--- config.mk ---
export PLATFORM = asap7
export DESIGN_NAME = bin_to_bcd_seq_flat
export DESIGN_NICKNAME = d
export VERILOG_FILES = /design/src/rtl/bcd_pkg.sv /design/src/rtl/bin_to_bcd_seq_if.sv /design/src/rtl/bcd_digit_adj.sv /design/src/rtl/bin_to_bcd_seq.sv /design/src/flat_wrapper.sv
export SDC_FILE = /design/constraint.sdc
export NUM_CORES = 1
export LEC_CHECK = 0
export BUFFER_PORTS_ARGS = -buffer_cell BUFx4_ASAP7_75t_R
export CORE_MARGIN = 0.5
export CORE_UTILIZATION = 58
export CORNER = BC
export DETAILED_ROUTE_END_ITERATION = 10
export GPL_TIMING_DRIVEN = 0
export HOLD_SLACK_MARGIN = 2.0
export PLACE_DENSITY = 0.81
export SYNTH_ARGS = -nofsm -noshare
export SYNTH_HDL_FRONTEND = slang
export SYNTH_SLANG_ARGS = --single-unit
--- constraint.sdc ---
# times in ps, capacitances in fF
create_clock -name iClk -period 190 [get_ports iClk]
set_input_delay 9.5 -clock iClk [delete_from_list [all_inputs] [get_ports iClk]]
set_output_delay 9.5 -clock iClk [all_outputs]
set_load 5 [all_outputs]
--- src/rtl/bcd_pkg.sv ---
// Shared types and helpers for the sequential binary-to-BCD converter.
// Holds the FSM state encoding and the per-digit add-3 / blank-scan rules.
package bcd_pkg;

    localparam int BCD_DIGIT_W = 4;

    typedef enum logic [1:0] {
        IDLE  = 2'd0,
        SHIFT = 2'd1,
        DONE  = 2'd2
    } state_t;

    function automatic logic [BCD_DIGIT_W-1:0] digit_adj(
        input logic [BCD_DIGIT_W-1:0] d
    );
        return (d >= 4'd5) ? d + 4'd3 : d;
    endfunction

    // One step of the top-down leading-zero scan.
    function automatic logic blank_next(
        input logic                   above_blank,
        input logic [BCD_DIGIT_W-1:0] d
    );
        return above_blank && (d == 4'd0);
    endfunction

endpackage

--- src/rtl/bin_to_bcd_seq_if.sv ---
// Request/result bundle between the converter and its user.
// master drives the request, slave is the converter.
interface bin_to_bcd_seq_if #(
    parameter int BIN_W  = 32,
    parameter int DIGITS = 8
);
    logic                  iStart;
    logic [BIN_W-1:0]      iNum;
    logic                  oBusy;
    logic                  oValid;
    logic [4*DIGITS-1:0]   oBcd;
    logic [DIGITS-1:0]     oBlank;
    logic                  oOvf;

    modport master (
        output iStart, iNum,
        input  oBusy, oValid, oBcd, oBlank, oOvf
    );

    modport slave (
        input  iStart, iNum,
        output oBusy, oValid, oBcd, oBlank, oOvf
    );
endinterface

--- src/rtl/bcd_digit_adj.sv ---
// Combinational add-3 cell for one BCD digit of the double-dabble shifter.
module bcd_digit_adj
    import bcd_pkg::*;
(
    input  logic [BCD_DIGIT_W-1:0] d,
    output logic [BCD_DIGIT_W-1:0] q
);
    assign q = digit_adj(d);
endmodule

--- src/rtl/bin_to_bcd_seq.sv ---
// Sequential double-dabble converter, one shift per clock, with
// leading-zero blank mask and overflow flag for the digit displays.
module bin_to_bcd_seq
    import bcd_pkg::*;
#(
    parameter int BIN_W  = 32,
    parameter int DIGITS = 8
) (
    input  logic iClk,
    input  logic iRst,
    bin_to_bcd_seq_if.slave bus
);
    localparam int CNT_W = $clog2(BIN_W + 1);
    localparam int BCD_W = BCD_DIGIT_W * DIGITS;
    localparam logic [DIGITS-1:0] BLANK_RST = {{(DIGITS-1){1'b1}}, 1'b0};

    state_t            state_q, state_d;
    logic [BIN_W-1:0]  bin_q, bin_d;
    logic [BCD_W-1:0]  acc_q, acc_d;
    logic [BCD_W-1:0]  acc_adj;
    logic              ovf_q, ovf_d;
    logic [CNT_W-1:0]  cnt_q, cnt_d;
    logic              load_out;

    logic [BCD_W-1:0]  bcd_q;
    logic [DIGITS-1:0] blank_q, blank_c;
    logic              ovf_out_q;
    logic              valid_q;
    logic              z;

    for (genvar g = 0; g < DIGITS; g++) begin : g_adj
        bcd_digit_adj u_adj (
            .d (acc_q[g*BCD_DIGIT_W +: BCD_DIGIT_W]),
            .q (acc_adj[g*BCD_DIGIT_W +: BCD_DIGIT_W])
        );
    end

    always_comb begin
        state_d  = state_q;
        bin_d    = bin_q;
        acc_d    = acc_q;
        ovf_d    = ovf_q;
        cnt_d    = cnt_q;
        load_out = 1'b0;
        unique case (state_q)
            IDLE: begin
                if (bus.iStart) begin
                    bin_d   = bus.iNum;
                    acc_d   = '0;
                    ovf_d   = 1'b0;
                    cnt_d   = CNT_W'(BIN_W);
                    state_d = SHIFT;
                end
            end
            SHIFT: begin
                {acc_d, bin_d} = {acc_adj, bin_q} << 1;
                ovf_d = ovf_q | acc_adj[BCD_W-1];
                cnt_d = cnt_q - CNT_W'(1);
                if (cnt_q == CNT_W'(1))
                    state_d = DONE;
            end
            DONE: begin
                load_out = 1'b1;
                state_d  = IDLE;
            end
            default: state_d = IDLE;
        endcase
    end

    // Overflow shows every digit, so the mask is cleared entirely.
    always_comb begin
        blank_c = '0;
        z       = 1'b1;
        for (int i = DIGITS - 1; i >= 0; i--) begin
            z = blank_next(z, acc_q[i*BCD_DIGIT_W +: BCD_DIGIT_W]);
            if (i > 0)
                blank_c[i] = z & ~ovf_q;
        end
    end

    always_ff @(posedge iClk) begin
        if (iRst) begin
            state_q   <= IDLE;
            bin_q     <= '0;
            acc_q     <= '0;
            ovf_q     <= 1'b0;
            cnt_q     <= '0;
            bcd_q     <= '0;
            blank_q   <= BLANK_RST;
            ovf_out_q <= 1'b0;
            valid_q   <= 1'b0;
        end else begin
            state_q <= state_d;
            bin_q   <= bin_d;
            acc_q   <= acc_d;
            ovf_q   <= ovf_d;
            cnt_q   <= cnt_d;
            valid_q <= load_out;
            if (load_out) begin
                bcd_q     <= acc_q;
                blank_q   <= blank_c;
                ovf_out_q <= ovf_q;
            end
        end
    end

    assign bus.oBusy  = (state_q != IDLE) || valid_q;
    assign bus.oValid = valid_q;
    assign bus.oBcd   = bcd_q;
    assign bus.oBlank = blank_q;
    assign bus.oOvf   = ovf_out_q;
endmodule

--- src/flat_wrapper.sv ---
// flat-port wrapper written by rule: the top's interface ports become plain ports
module bin_to_bcd_seq_flat import bcd_pkg::*;
#(
    parameter int BIN_W  = 32,
    parameter int DIGITS = 8
)
  (iClk, iRst, bus_iStart, bus_iNum, bus_oBusy, bus_oValid, bus_oBcd, bus_oBlank, bus_oOvf);
  bin_to_bcd_seq_if #(.BIN_W(BIN_W), .DIGITS(DIGITS)) bus_i ();
  input  logic iClk;
  input  logic iRst;
  input wire logic [$bits(bus_i.iStart)-1:0] bus_iStart;
  input wire logic [$bits(bus_i.iNum)-1:0] bus_iNum;
  output wire logic [$bits(bus_i.oBusy)-1:0] bus_oBusy;
  output wire logic [$bits(bus_i.oValid)-1:0] bus_oValid;
  output wire logic [$bits(bus_i.oBcd)-1:0] bus_oBcd;
  output wire logic [$bits(bus_i.oBlank)-1:0] bus_oBlank;
  output wire logic [$bits(bus_i.oOvf)-1:0] bus_oOvf;
  assign bus_i.iStart = bus_iStart;
  assign bus_i.iNum = bus_iNum;
  assign bus_oBusy = bus_i.oBusy;
  assign bus_oValid = bus_i.oValid;
  assign bus_oBcd = bus_i.oBcd;
  assign bus_oBlank = bus_i.oBlank;
  assign bus_oOvf = bus_i.oOvf;
  bin_to_bcd_seq #(.BIN_W(BIN_W), .DIGITS(DIGITS)) u_core (.iClk(iClk), .iRst(iRst), .bus(bus_i));
endmodule
[After elaboration in Yosys (flattened, before gate mapping)]
Cells that the tools add are included.
Cells by class
  add/subtract/negate cells: 9
  magnitude comparators: 8
  equal/unequal tests: 5
  multiplexer cells: 20
  bitwise logic cells: 9
  reduce and logical (&&, ||, !) cells: 19
Operator list (number)
  $pmux W32 S2: 2
  $mux W32: 2
  $add A4 B2 Y4 const B: 8
  $ge A4 B3 Y1 const B: 8
  $mux W4: 8
  $logic_not A4 Y1: 7
  $pmux W6 S2: 1
  $and A1 B1 Y1: 7
  $eq A6 B1 Y1 const B: 1
  $logic_and A1 B1 Y1: 6
  $mux W6: 1
  $sub A6 B1 Y6 const B: 1
  $mux W2: 2
  $pmux W2 S2: 1
  $reduce_and A2 Y1: 2
  $reduce_bool A2 Y1: 2
  $eq A2 B1 Y1 const B: 1
  $eq A2 B2 Y1 const B: 1
  $logic_not A2 Y1: 1
  $mux W1: 2
  $ne A2 B1 Y1 const B: 1
  $ne A2 B2 Y1 const B: 1
  $pmux W1 S2: 1
  $logic_or A1 B1 Y1: 1
  2 further kinds: 2
Storage, ports and cells
  bits in registers: 114
  input port bits: 35
  output and inout bits: 43
  word-level logic and storage cells: 79

[Depth between registers and ports, before layout]
Gate-level depths: netlist of the first run.
  depth in word-level cells: 8
  mapped depth: 6
  mapped depth without buffers: 4

[Cells and area by module]
Synthesis of the first run repeated with hierarchy kept, for this count alone.
Second synthesis, totals
  cells, all modules: 631
  area, all modules: 80.321 µm²
Modules (own cells, without submodules)
  bin_to_bcd_seq: instances 1, cells each 527, area an instance 70.057 µm², sequential area each 33.242 µm²
  bcd_digit_adj: instances 8, cells each 13, area an instance 1.283 µm², sequential area each 0.000 µm²

[Worst setup path before layout of the first run]
No wires, ideal clock.
  path kind: register to register
  from: reg u_core.acc_q[30]
  to: reg u_core.blank_q[1], in the netlist u_core.bus.oBlank[1]
  library setup time: 15.3 ps
  arrival time: 156.8 ps
  required time: 174.7 ps
  path slack: 17.9 ps
  stages on the path, launching flop included: 6
  path buffers: 1
  period minus slack after synthesis: 172.1 ps
  cells stage by stage: DFFHQNx1 -> BUFx6f -> AND4x1 -> AND5x2 -> AND5x2 -> AO221x2
On the way
  cells in the longest elaborated chain, start to end: 8
Ends and longest elaborated chain
  from (decl): line bin_to_bcd_seq.sv:19  | logic [BCD_W-1:0] acc_q, acc_d;
  from (signal assigned): line bin_to_bcd_seq.sv:85  | acc_q <= '0;
  from (signal assigned): line bin_to_bcd_seq.sv:95  | acc_q <= acc_d;
  $logic_not A4 Y1: line bcd_pkg.sv:24  | return above_blank && (d == 4'd0);
  $logic_and A1 B1 Y1 (6 in series): line bcd_pkg.sv:24
  $and A1 B1 Y1: line bin_to_bcd_seq.sv:77  | blank_c[i] = z & ~ovf_q;
  to (signal assigned): line bin_to_bcd_seq.sv:101  | blank_q <= blank_c;
  to (decl): line bin_to_bcd_seq.sv:26  | logic [DIGITS-1:0] blank_q, blank_c;
Every way passes these cells.
A chain may end at the register's enable or synchronous reset.

[Worst setup path after layout of the first run]
  from: reg u_core.state_q[0]
  to: out bus_oBusy
On the way
  cells in the longest elaborated chain, start to end: 2
Ends and longest elaborated chain
  from (decl): line bin_to_bcd_seq.sv:17  | state_t state_q, state_d;
  from (signal assigned): line bin_to_bcd_seq.sv:93  | state_q <= state_d;
  $reduce_bool A2 Y1: line bin_to_bcd_seq.sv:107  | assign bus.oBusy = (state_q != IDLE) || valid_q;
  $logic_or A1 B1 Y1: line bin_to_bcd_seq.sv:107
  to (decl): line flat_wrapper.sv:13  | output wire logic [$bits(bus_i.oBusy)-1:0] bus_oBusy;
Every way passes these cells.

==> impl_metrics.json, run 1 <==
{
  "avgViaCountPerCell": 7.351,
  "pwr-share-clk": 0.465,
  "ys_types": 32,
  "cp.arrival_ps": 175,
  "cp_num_cells": 5,
  "drt-m2-wl_um": 618,
  "dpl.hpwl_um": 1132,
  "worstPathRequired_ps": 181,
  "min_to": "u_core.cnt_q[5]",
  "drtAntennaViolNets": 0,
  "cellLeakagePower_nw": 65.01,
  "synth_top_flop_cell": "DFFHQNx1",
  "cts.clk_slew.worst_paths_ps": 11,
  "r2r-start": "u_core.state_q[0]",
  "synth_comb_area_leader": "compound AO/OA/AOI/OAI gates",
  "synthCells": 584,
  "grt_pass1_vias": 5939,
  "yosysSeqAreaShare": 0.4182,
  "slowest_delay_ps": 42,
  "io_pins": 78,
  "finalHoldViolCount": 0,
  "final_nets": 785,
  "sw_frac_of_total": 0.2364,
  "core_um2": 135.4,
  "critical_path_buf_inv_count": 4,
  "start_util": 0.5870,
  "clkSinkCount": 114,
  "clock_latency_ps": 64,
  "die_area_um2": 161.4,
  "finalPower_mw": 2.450,
  "detailroute.via_count": 6241,
  "ys_ff_latch": 114,
  "drcViolationCount": 0,
  "syn_nets": 619,
  "m4_wirelength_um": 160,
  "slew_headroom": 0.8445,
  "rows": 43,
  "die_h_um": 12.71,
  "tns_ps": 0,
  "pwr-share-seq": 0.402,
  "crit_chain": "BUFx6f > BUFx12f > AND3x1 > INVx1 > BUFx6f",
  "grt_pass1_wl_um": 2785,
  "cp-start-kind": "flop",
  "cp_max_fo": 10,
  "critPathKind": "flop to output port",
  "synth_top_area_frac": 0.4182,
  "power_frac_comb": 0.133,
  "fp.dieW_um": 12.71,
  "gp_congestion": 0.5856,
  "fillers": 637,
  "status": "complete, no violations",
  "ys.warnings.count": 1,
  "worst_slew_pin_slew_ps": 49.77,
  "max_freq_ghz": 5.421,
  "fin_skew_ps": 6.166,
  "htreeDepth": 4,
  "reg2reg_setup_slack_ps": 6,
  "reg2reg_depth": 6,
  "netlist_area_um2": 79.49,
  "yosysMostFrequentCell": "DFFHQNx1",
  "rsz0062_at_grt": "true",
  "power_switching_mw": 0.5793,
  "drive_above_1_share": 0.4404,
  "grt_use_total": 0.1337,
  "r2r-end": "u_core.bin_q[0]",
  "wirelength_um": 1686,
  "diodes": 0,
  "final-setup-viol-count": 0,
  "grt_max_degree": 17,
  "cp_top_family": "buffers and inverters",
  "min_path_type": "input port to flop",
  "peakVddDrop_uv": 9932,
  "yosysTopAreaCell": "DFFHQNx1",
  "min_period_ps": 184.5,
  "synth_area_leaders": "DFFHQNx1, OA211x2, AOI211x1, AO21x1, OAI21x1",
  "area_delta_synth_final_pct": 26.72,
  "yosys.area_share.simple": 0.09611,
  "io_buffers": 75,
  "synth_compound_area_frac": 0.3687,
  "hold_depth": 4,
  "async_flop_share": 0,
  "internal-power_mw": 1.871,
  "routed.top_layer": "M5",
  "cp_common_cell": "BUFx6f",
  "finalCritPeriodShare": 0.9708,
  "powerDensity_nw_per_um2": 24330,
  "drt_iter0_markers": 117,
  "hp-start": "bus_iStart",
  "first_pass_iters": 4,
  "clockBufferDepth": 2,
  "routedWlPerCell_um": 1.986,
  "routed-wl-m3_um": 859,
  "cts_root_buffer": "BUFx4",
  "synthAdderAreaFrac": 0,
  "syn_area_per_cell_um2": 0.1361,
  "synth-xor-area-share": 0.02018,
  "cts_tree": "done",
  "slew_viol_final": 0,
  "end_kind": "output port",
  "synthTopCellsByCount": "DFFHQNx1, INVx1, OA211x2",
  "gr-total-overflow": 0,
  "cts_buffers": 17,
  "drv_cap": 0,
  "cp_slowest_cell": "DFFHQNx1"
}
## power by group through the flow
stage	Clock (mW)	Sequential [mW]	Combinational, mW
2_1_floorplan	0	1.01	0.220
3_3_place_gp	0	1.01	0.280
3_5_place_dp	0	1.01	0.283
4_1_cts	1.15	0.986	0.321
5_1_grt	1.18	0.987	0.338
6_report	1.14	0.986	0.325
## worst min-delay path, delay by kind of cell
family / cells / cell delay [ps]
buffers and inverters: 2 / 30
AO/OA/AOI/OAI: 1 / 18
AND/OR/NAND/NOR: 1 / 18
## logic make-up after synthesis
logic type / count (synthesis)
other: 1
AO/OA/AOI/OAI: 246
flip-flops: 114
XOR/XNOR: 10
AND/OR/NAND/NOR: 78
buffers and inverters: 135
## sequential cells by signal (all words and copies together), names as in the netlist
signal             flops
u_core.acc_q          32
u_core.bin_q          32
u_core.bus.oBcd       32
u_core.bus.oBlank      7
u_core.bus.oOvf        1
u_core.bus.oValid      1
u_core.cnt_q           6
u_core.ovf_q           1
u_core.state_q         2
## cells in the final DEF, fill, tap and decap left out, types with 2 or more instances in the layout
cell type,instances
AND2x2,4
AND3x1,10
AND4x1,11
AND5x2,2
AO21x1,53
AO221x1,2
AO22x1,5
AO32x1,25
AOI211x1,31
AOI21x1,3
BUFx10,16
BUFx2,115
BUFx24,2
BUFx3,10
BUFx4,75
BUFx4f,3
BUFx6f,3
DFFHQNx1,114
INVx1,81
INVx3,7
NAND2x1,25
NOR2x1,10
OA211x2,72
OA21x2,8
OAI21x1,36
OAI22x1,9
OR2x2,3
OR3x1,10
XNOR2x2,9
## worst max-delay path by stage
| stage | end | from |
|---|---|---|
| 3_5_place_dp | u_core.bus.oBlank[1] | u_core.acc_q[24] |
| 2_1_floorplan | u_core.bus.oBlank[1] | u_core.acc_q[30] |
| 5_1_grt | bus_oBusy | u_core.state_q[0] |
| 4_1_cts | bus_oBusy | u_core.state_q[0] |
| 6_report | bus_oBusy | u_core.state_q[0] |
| 3_3_place_gp | u_core.bus.oBlank[1] | u_core.acc_q[24] |
## layer usage
metal	up-vias	track usage
M4	64	0.03494
M7	-	0
M5	0	0.04268
M2	3352	0.2994
M1	2428	-
M6	0	0
M3	397	0.2751
## layout make-up
class	instances	area, um^2	area share
clock buffer	26	5.045	0.05008
multi-input combinational	334	38.55	0.3827
sequential	114	33.24	0.3300
timing repair buffer	148	13.03	0.1294
clock inverter	6	0.4374	0.004342
tie	1	0.04374	0.0004342
tap	86	2.508	0.02490
buffer	52	4.257	0.04226
inverter	82	3.616	0.03590
## through the flow
step,cells,utilization,cell area [um^2],worst slack [ps],hold slack [ps]
floorplan,584,-,79.49,17.88,23.87
global placement,745,0.6620,89.65,10.53,37.78
detailed placement,745,0.6620,89.65,7.293,37.89
CTS,849,0.7425,100.5,0.3387,2.519
global route,849,0.7439,100.7,0.3529,3.138
finish,849,0.7439,100.7,5.540,4.506
## repair_timing
item | 4_1_cts | 5_1_grt
endpoints found under the hold margin | 46 | 0
setup endpoints to repair | 1 | 10
resized for setup | 5 | 5
hold buffers | 72 | 0
pin swaps | 0 | 1
setup buffers | 1 | 0
No activity file was read; power rests on OpenSTA's default activity.
==> run 2: changes to the inputs <==
--- a/config.mk
+++ b/config.mk
@@ -7,12 +7,11 @@
 export LEC_CHECK = 0
 export BUFFER_PORTS_ARGS = -buffer_cell BUFx4_ASAP7_75t_R
 export CORE_MARGIN = 0.5
-export CORE_UTILIZATION = 58
+export CORE_UTILIZATION = 30
 export CORNER = BC
 export DETAILED_ROUTE_END_ITERATION = 10
 export GPL_TIMING_DRIVEN = 0
 export HOLD_SLACK_MARGIN = 2.0
-export PLACE_DENSITY = 0.81
 export SYNTH_ARGS = -nofsm -noshare
 export SYNTH_HDL_FRONTEND = slang
 export SYNTH_SLANG_ARGS = --single-unit
==> impl_metrics.json, run 2 (same netlist as run 1, synthesis figures left out) <==
{
  "finalPower_mw": 2.565,
  "fin_skew_ps": 5.236,
  "fin_util": 0.3914,
  "clockBufferDepth": 2,
  "routedWlPerCell_um": 2.032,
  "dpl.hpwl_um": 1216,
  "clock_latency_ps": 63,
  "finalHoldViolCount": 0,
  "start_util": 0.3029,
  "cellLeakagePower_nw": 66.45,
  "power_frac_comb": 0.128,
  "cp_top_family": "buffers and inverters",
  "grt_max_degree": 17,
  "placed_area_um2": 90.64,
  "cp.arrival_ps": 236,
  "grt_use_total": 0.07453,
  "cts.clk_slew.worst_paths_ps": 11,
  "htreeDepth": 4,
  "rsz0062_at_grt": "false",
  "slew_viol_final": 0,
  "drv_cap": 0,
  "sw_frac_of_total": 0.2268,
  "final_nets": 788,
  "io_pins": 78,
  "io_buffers": 75,
  "m4_wirelength_um": 141,
  "min_path_type": "input port to flop",
  "core_um2": 262.4,
  "status": "complete, no violations",
  "die_h_um": 17.28,
  "cp_slowest_cell": "DFFHQNx1",
  "final-setup-viol-count": 0,
  "drtAntennaViolNets": 0,
  "crit_chain": "BUFx6f > BUFx3 > INVx3 > BUFx4f > OAI21x1 > OA211x2 > AOI211x1 > BUFx2",
  "end_kind": "flop",
  "die_area_um2": 298.5,
  "cts_buffers": 17,
  "grt_pass1_vias": 5573,
  "avgViaCountPerCell": 6.813,
  "detailroute.via_count": 6036,
  "drcViolationCount": 0,
  "multi_input_area_um2": 38.55,
  "rows": 60,
  "fillers": 1253,
  "grt_pass1_wl_um": 2859,
  "power_switching_mw": 0.5817,
  "routed-wl-m3_um": 824,
  "cp-start-kind": "flop",
  "slowest_delay_ps": 37,
  "critical_path_buf_inv_count": 5,
  "r2r-start": "u_core.state_q[1]",
  "area_delta_synth_final_pct": 29.22,
  "cts_tree": "done",
  "worstPathRequired_ps": 244,
  "drt-m2-wl_um": 793,
  "clkSinkCount": 114,
  "wirelength_um": 1800,
  "startpoint": "u_core.state_q[1]",
  "gr-total-overflow": 0,
  "cts_root_buffer": "BUFx4",
  "design_area_um2": 102.7,
  "pwr-share-seq": 0.384,
  "drt_iter0_markers": 133,
  "peakVddDrop_uv": 9124,
  "diodes": 0,
  "tns_ps": 0,
  "pwr-share-clk": 0.488,
  "seq_area_um2": 33.24,
  "slew_headroom": 0.8451,
  "min_period_ps": 182.3,
  "fp.dieW_um": 17.28,
  "max_freq_ghz": 5.486,
  "first_pass_iters": 4,
  "drive_above_1_share": 0.4426,
  "worst_slew_pin_slew_ps": 49.58,
  "finalCritPeriodShare": 0.9594,
  "cp_max_fo": 10,
  "powerDensity_nw_per_um2": 24970,
  "critPathKind": "flop to flop",
  "hp-start": "bus_iNum[6]",
  "gp_congestion": 0.5318,
  "final_common_cell": "DFFHQNx1",
  "internal-power_mw": 1.983,
  "layout_common_cells": "DFFHQNx1, BUFx2, INVx1, BUFx4, OA211x2"
}
-- run 2: cell types whose count changed in the layout (fill, tap and decap cells not counted), sizes merged --
| cell | change |
|---|---|
| BUF | +5 |
| INV | -2 |
-- run 2: through the flow --
stage | std cells | setup WS, ps | hold slack (ps)
after floorplan | 584 | 17.88 | 23.87
after global placement | 779 | 9.237 | 39.22
after detailed placement | 779 | 8.487 | 38.97
after CTS | 884 | 3.544 | 3.401
after global routing | 886 | 0.9629 | 2.816
final | 886 | 7.713 | 3.620
-- run 2: area by class of cell --
type / instances / area share
Clock inverter: 4 / 0.002839
Tie cell: 1 / 0.0004258
Multi-Input combinational cell: 334 / 0.3753
Clock buffer: 28 / 0.05593
Tap cell: 120 / 0.03407
Buffer: 53 / 0.04386
Inverter: 82 / 0.03520
Timing Repair Buffer: 150 / 0.1287
Sequential cell: 114 / 0.3236
-- run 2: power groups by stage --
stage	Sequential [mW]	Combinational (mW)	Clock [mW]
3_3_place_gp	1.01	0.285	0
6_report	0.985	0.327	1.25
5_1_grt	0.987	0.342	1.29
4_1_cts	0.986	0.325	1.26
2_1_floorplan	1.01	0.220	0
3_5_place_dp	1.01	0.285	0
-- run 2: tightest hold or removal path, stage by stage --
cell and delay [ps]:
BUFx2 11, BUFx4 17, BUFx2 13, OAI21x1 4, OA211x2 16, AOI211x1 7
-- run 2: what timing repair did --
item | in CTS | in global routing
setup endpoints to repair | 1 | 7
endpoints found under the hold margin | 42 | 0
pin swaps | 0 | 0
setup buffers | 2 | 2
hold buffers | 71 | 0
resized for setup | 12 | 5
-- run 2: worst paths after layout --
path	to	slack, ps	cells past startpoint
worst min register to register	u_core.acc_q[0]	37	1
worst min-delay path	u_core.bin_q[6]	4	6
worst max-delay path	u_core.bin_q[2]	8	8
worst max register to register	u_core.bin_q[2]	8	8
-- run 2: per-layer routing --
| metal | global-route usage | up-vias | share of wire |
|---|---|---|---|
| M4 | 0.02320 | 47 | 0.078 |
| M7 | 0 | - | 0 |
| M5 | 0.01871 | 0 | 0.022 |
| M6 | 0 | 0 | 0 |
| M3 | 0.1371 | 292 | 0.46 |
| M2 | 0.1876 | 3263 | 0.44 |
| M1 | - | 2434 | - |
==> run 3: changes to the inputs <==
==> constraint.sdc (replaced) <==
# times in ps, capacitances in fF
create_clock -name iClk -period 200 [get_ports iClk]
set_input_delay 10 -clock iClk [delete_from_list [all_inputs] [get_ports iClk]]
set_output_delay 10 -clock iClk [all_outputs]
set_load 5 [all_outputs]
==> impl_metrics.json, run 3 (same netlist as run 1, synthesis figures left out) <==
{
  "status": "complete, no violations",
  "slew_headroom": 0.8458,
  "grt_use_total": 0.07393,
  "end_kind": "output port",
  "drt_iter0_markers": 119,
  "worst_slew_pin_slew_ps": 49.35,
  "cp-start-kind": "flop",
  "die_h_um": 17.28,
  "cts_root_buffer": "BUFx4",
  "cts_setup_buffers": 0,
  "cts.clk_slew.worst_paths_ps": 11,
  "finalPower_mw": 2.429,
  "fp.dieW_um": 17.28,
  "min_period_ps": 192.9,
  "finalCritPeriodShare": 0.9643,
  "tns_ps": 0,
  "powerDensity_nw_per_um2": 23830,
  "final_common_cell": "BUFx2",
  "worstPathRequired_ps": 190,
  "io_buffers": 75,
  "min_path_type": "input port to flop",
  "start_util": 0.3029,
  "gp_congestion": 0.5318,
  "cp_max_fo": 19,
  "drive_above_1_share": 0.4396,
  "cellLeakagePower_nw": 65.16,
  "cts_buffers": 17,
  "critPathKind": "flop to output port",
  "final_nets": 784,
  "drtAntennaViolNets": 0,
  "internal-power_mw": 1.878,
  "htreeDepth": 4,
  "layout_common_cells": "BUFx2, DFFHQNx1, INVx1, BUFx4, OA211x2",
  "area_delta_synth_final_pct": 28.21,
  "fin_skew_ps": 5.569,
  "grt_pass1_wl_um": 2840,
  "diodes": 0,
  "detailroute.via_count": 6022,
  "power_frac_comb": 0.125,
  "sw_frac_of_total": 0.2266,
  "finalHoldViolCount": 0,
  "rsz0062_at_grt": "false",
  "grt_max_degree": 20,
  "fin_util": 0.3883,
  "dpl.hpwl_um": 1216,
  "final-setup-viol-count": 0,
  "io_pins": 78,
  "rows": 60,
  "max_freq_ghz": 5.185,
  "grt_pass1_vias": 5568,
  "cts_tree": "done",
  "power_switching_mw": 0.5502,
  "cp.arrival_ps": 183,
  "gr-total-overflow": 0,
  "slew_viol_final": 0,
  "wirelength_um": 1778,
  "pwr-share-seq": 0.385,
  "finalHoldWorstSlack_ps": 4.233,
  "fillers": 1250,
  "pwr-share-clk": 0.490,
  "clockBufferDepth": 2,
  "peakVddDrop_uv": 8650,
  "drv_cap": 0,
  "clock_latency_ps": 63,
  "die_area_um2": 298.5,
  "routedWlPerCell_um": 2.016,
  "first_pass_iters": 4,
  "avgViaCountPerCell": 6.828,
  "core_um2": 262.4,
  "drcViolationCount": 0,
  "clkSinkCount": 114
}
run 3: worst paths after layout:
| path | slack, ps | end | cells after the start | from |
|---|---|---|---|---|
| worst max-delay path | 7 | bus_oBusy | 4 | u_core.state_q[0] |
| worst min register to register | 38 | u_core.acc_q[0] | 1 | u_core.bin_q[31] |
| worst min-delay path | 4 | u_core.bin_q[6] | 6 | bus_iNum[6] |
| worst max register to register | 8 | u_core.bin_q[3] | 6 | u_core.state_q[0] |
run 3: final cells by class:
type / instances / area (um^2) / area share
repair buffers: 148 / 12.98 / 0.1273
multi-input cells: 334 / 38.55 / 0.3783
clock inverters: 4 / 0.2916 / 0.002861
inverters: 82 / 3.616 / 0.03548
clock buffers: 28 / 5.745 / 0.05637
well taps: 120 / 3.499 / 0.03433
plain buffers: 51 / 3.951 / 0.03877
tie cells: 1 / 0.04374 / 0.0004292
flip-flops and latches: 114 / 33.24 / 0.3262
run 3: power groups by stage:
stage / registers (mW) / logic, mW / clock network [mW]
after floorplan: 0.958 / 0.209 / 0
final: 0.936 / 0.304 / 1.19
after detailed placement: 0.961 / 0.271 / 0
after global routing: 0.937 / 0.318 / 1.23
after global placement: 0.960 / 0.271 / 0
after CTS: 0.936 / 0.305 / 1.20
run 3: worst max-delay path, stage by stage (launching register included):
cell      delay, ps
DFFHQNx1         39
BUFx5            26
AND3x1           23
INVx1             6
BUFx4            21
run 3: what timing repair did:
action / in CTS / in global routing
setup endpoints to repair: 1 / 3
endpoints found under the hold margin: 41 / 0
hold buffers: 73 / 0
gates resized for setup: 1 / 3
run 3: through the flow:
step	instance area [um^2]	std cells	setup slack, ps
4_1_cts	101.9	882	4.450
2_1_floorplan	79.49	584	27.88
3_5_place_dp	90.64	779	18.49
6_report	101.9	882	7.148
5_1_grt	101.9	882	0.3100
3_3_place_gp	90.64	779	19.24
run 3: metal layers:
metal / vias to the layer above / global-route usage / routed length (um) / share of wire
M1: 2426 / - / - / -
M2: 3270 / 0.1860 / 796 / 0.45
M3: 280 / 0.1367 / 812 / 0.46
M4: 46 / 0.02203 / 130 / 0.073
M5: 0 / 0.01871 / 39 / 0.022
M6: 0 / 0 / 0 / 0
M7: - / 0 / 0 / 0
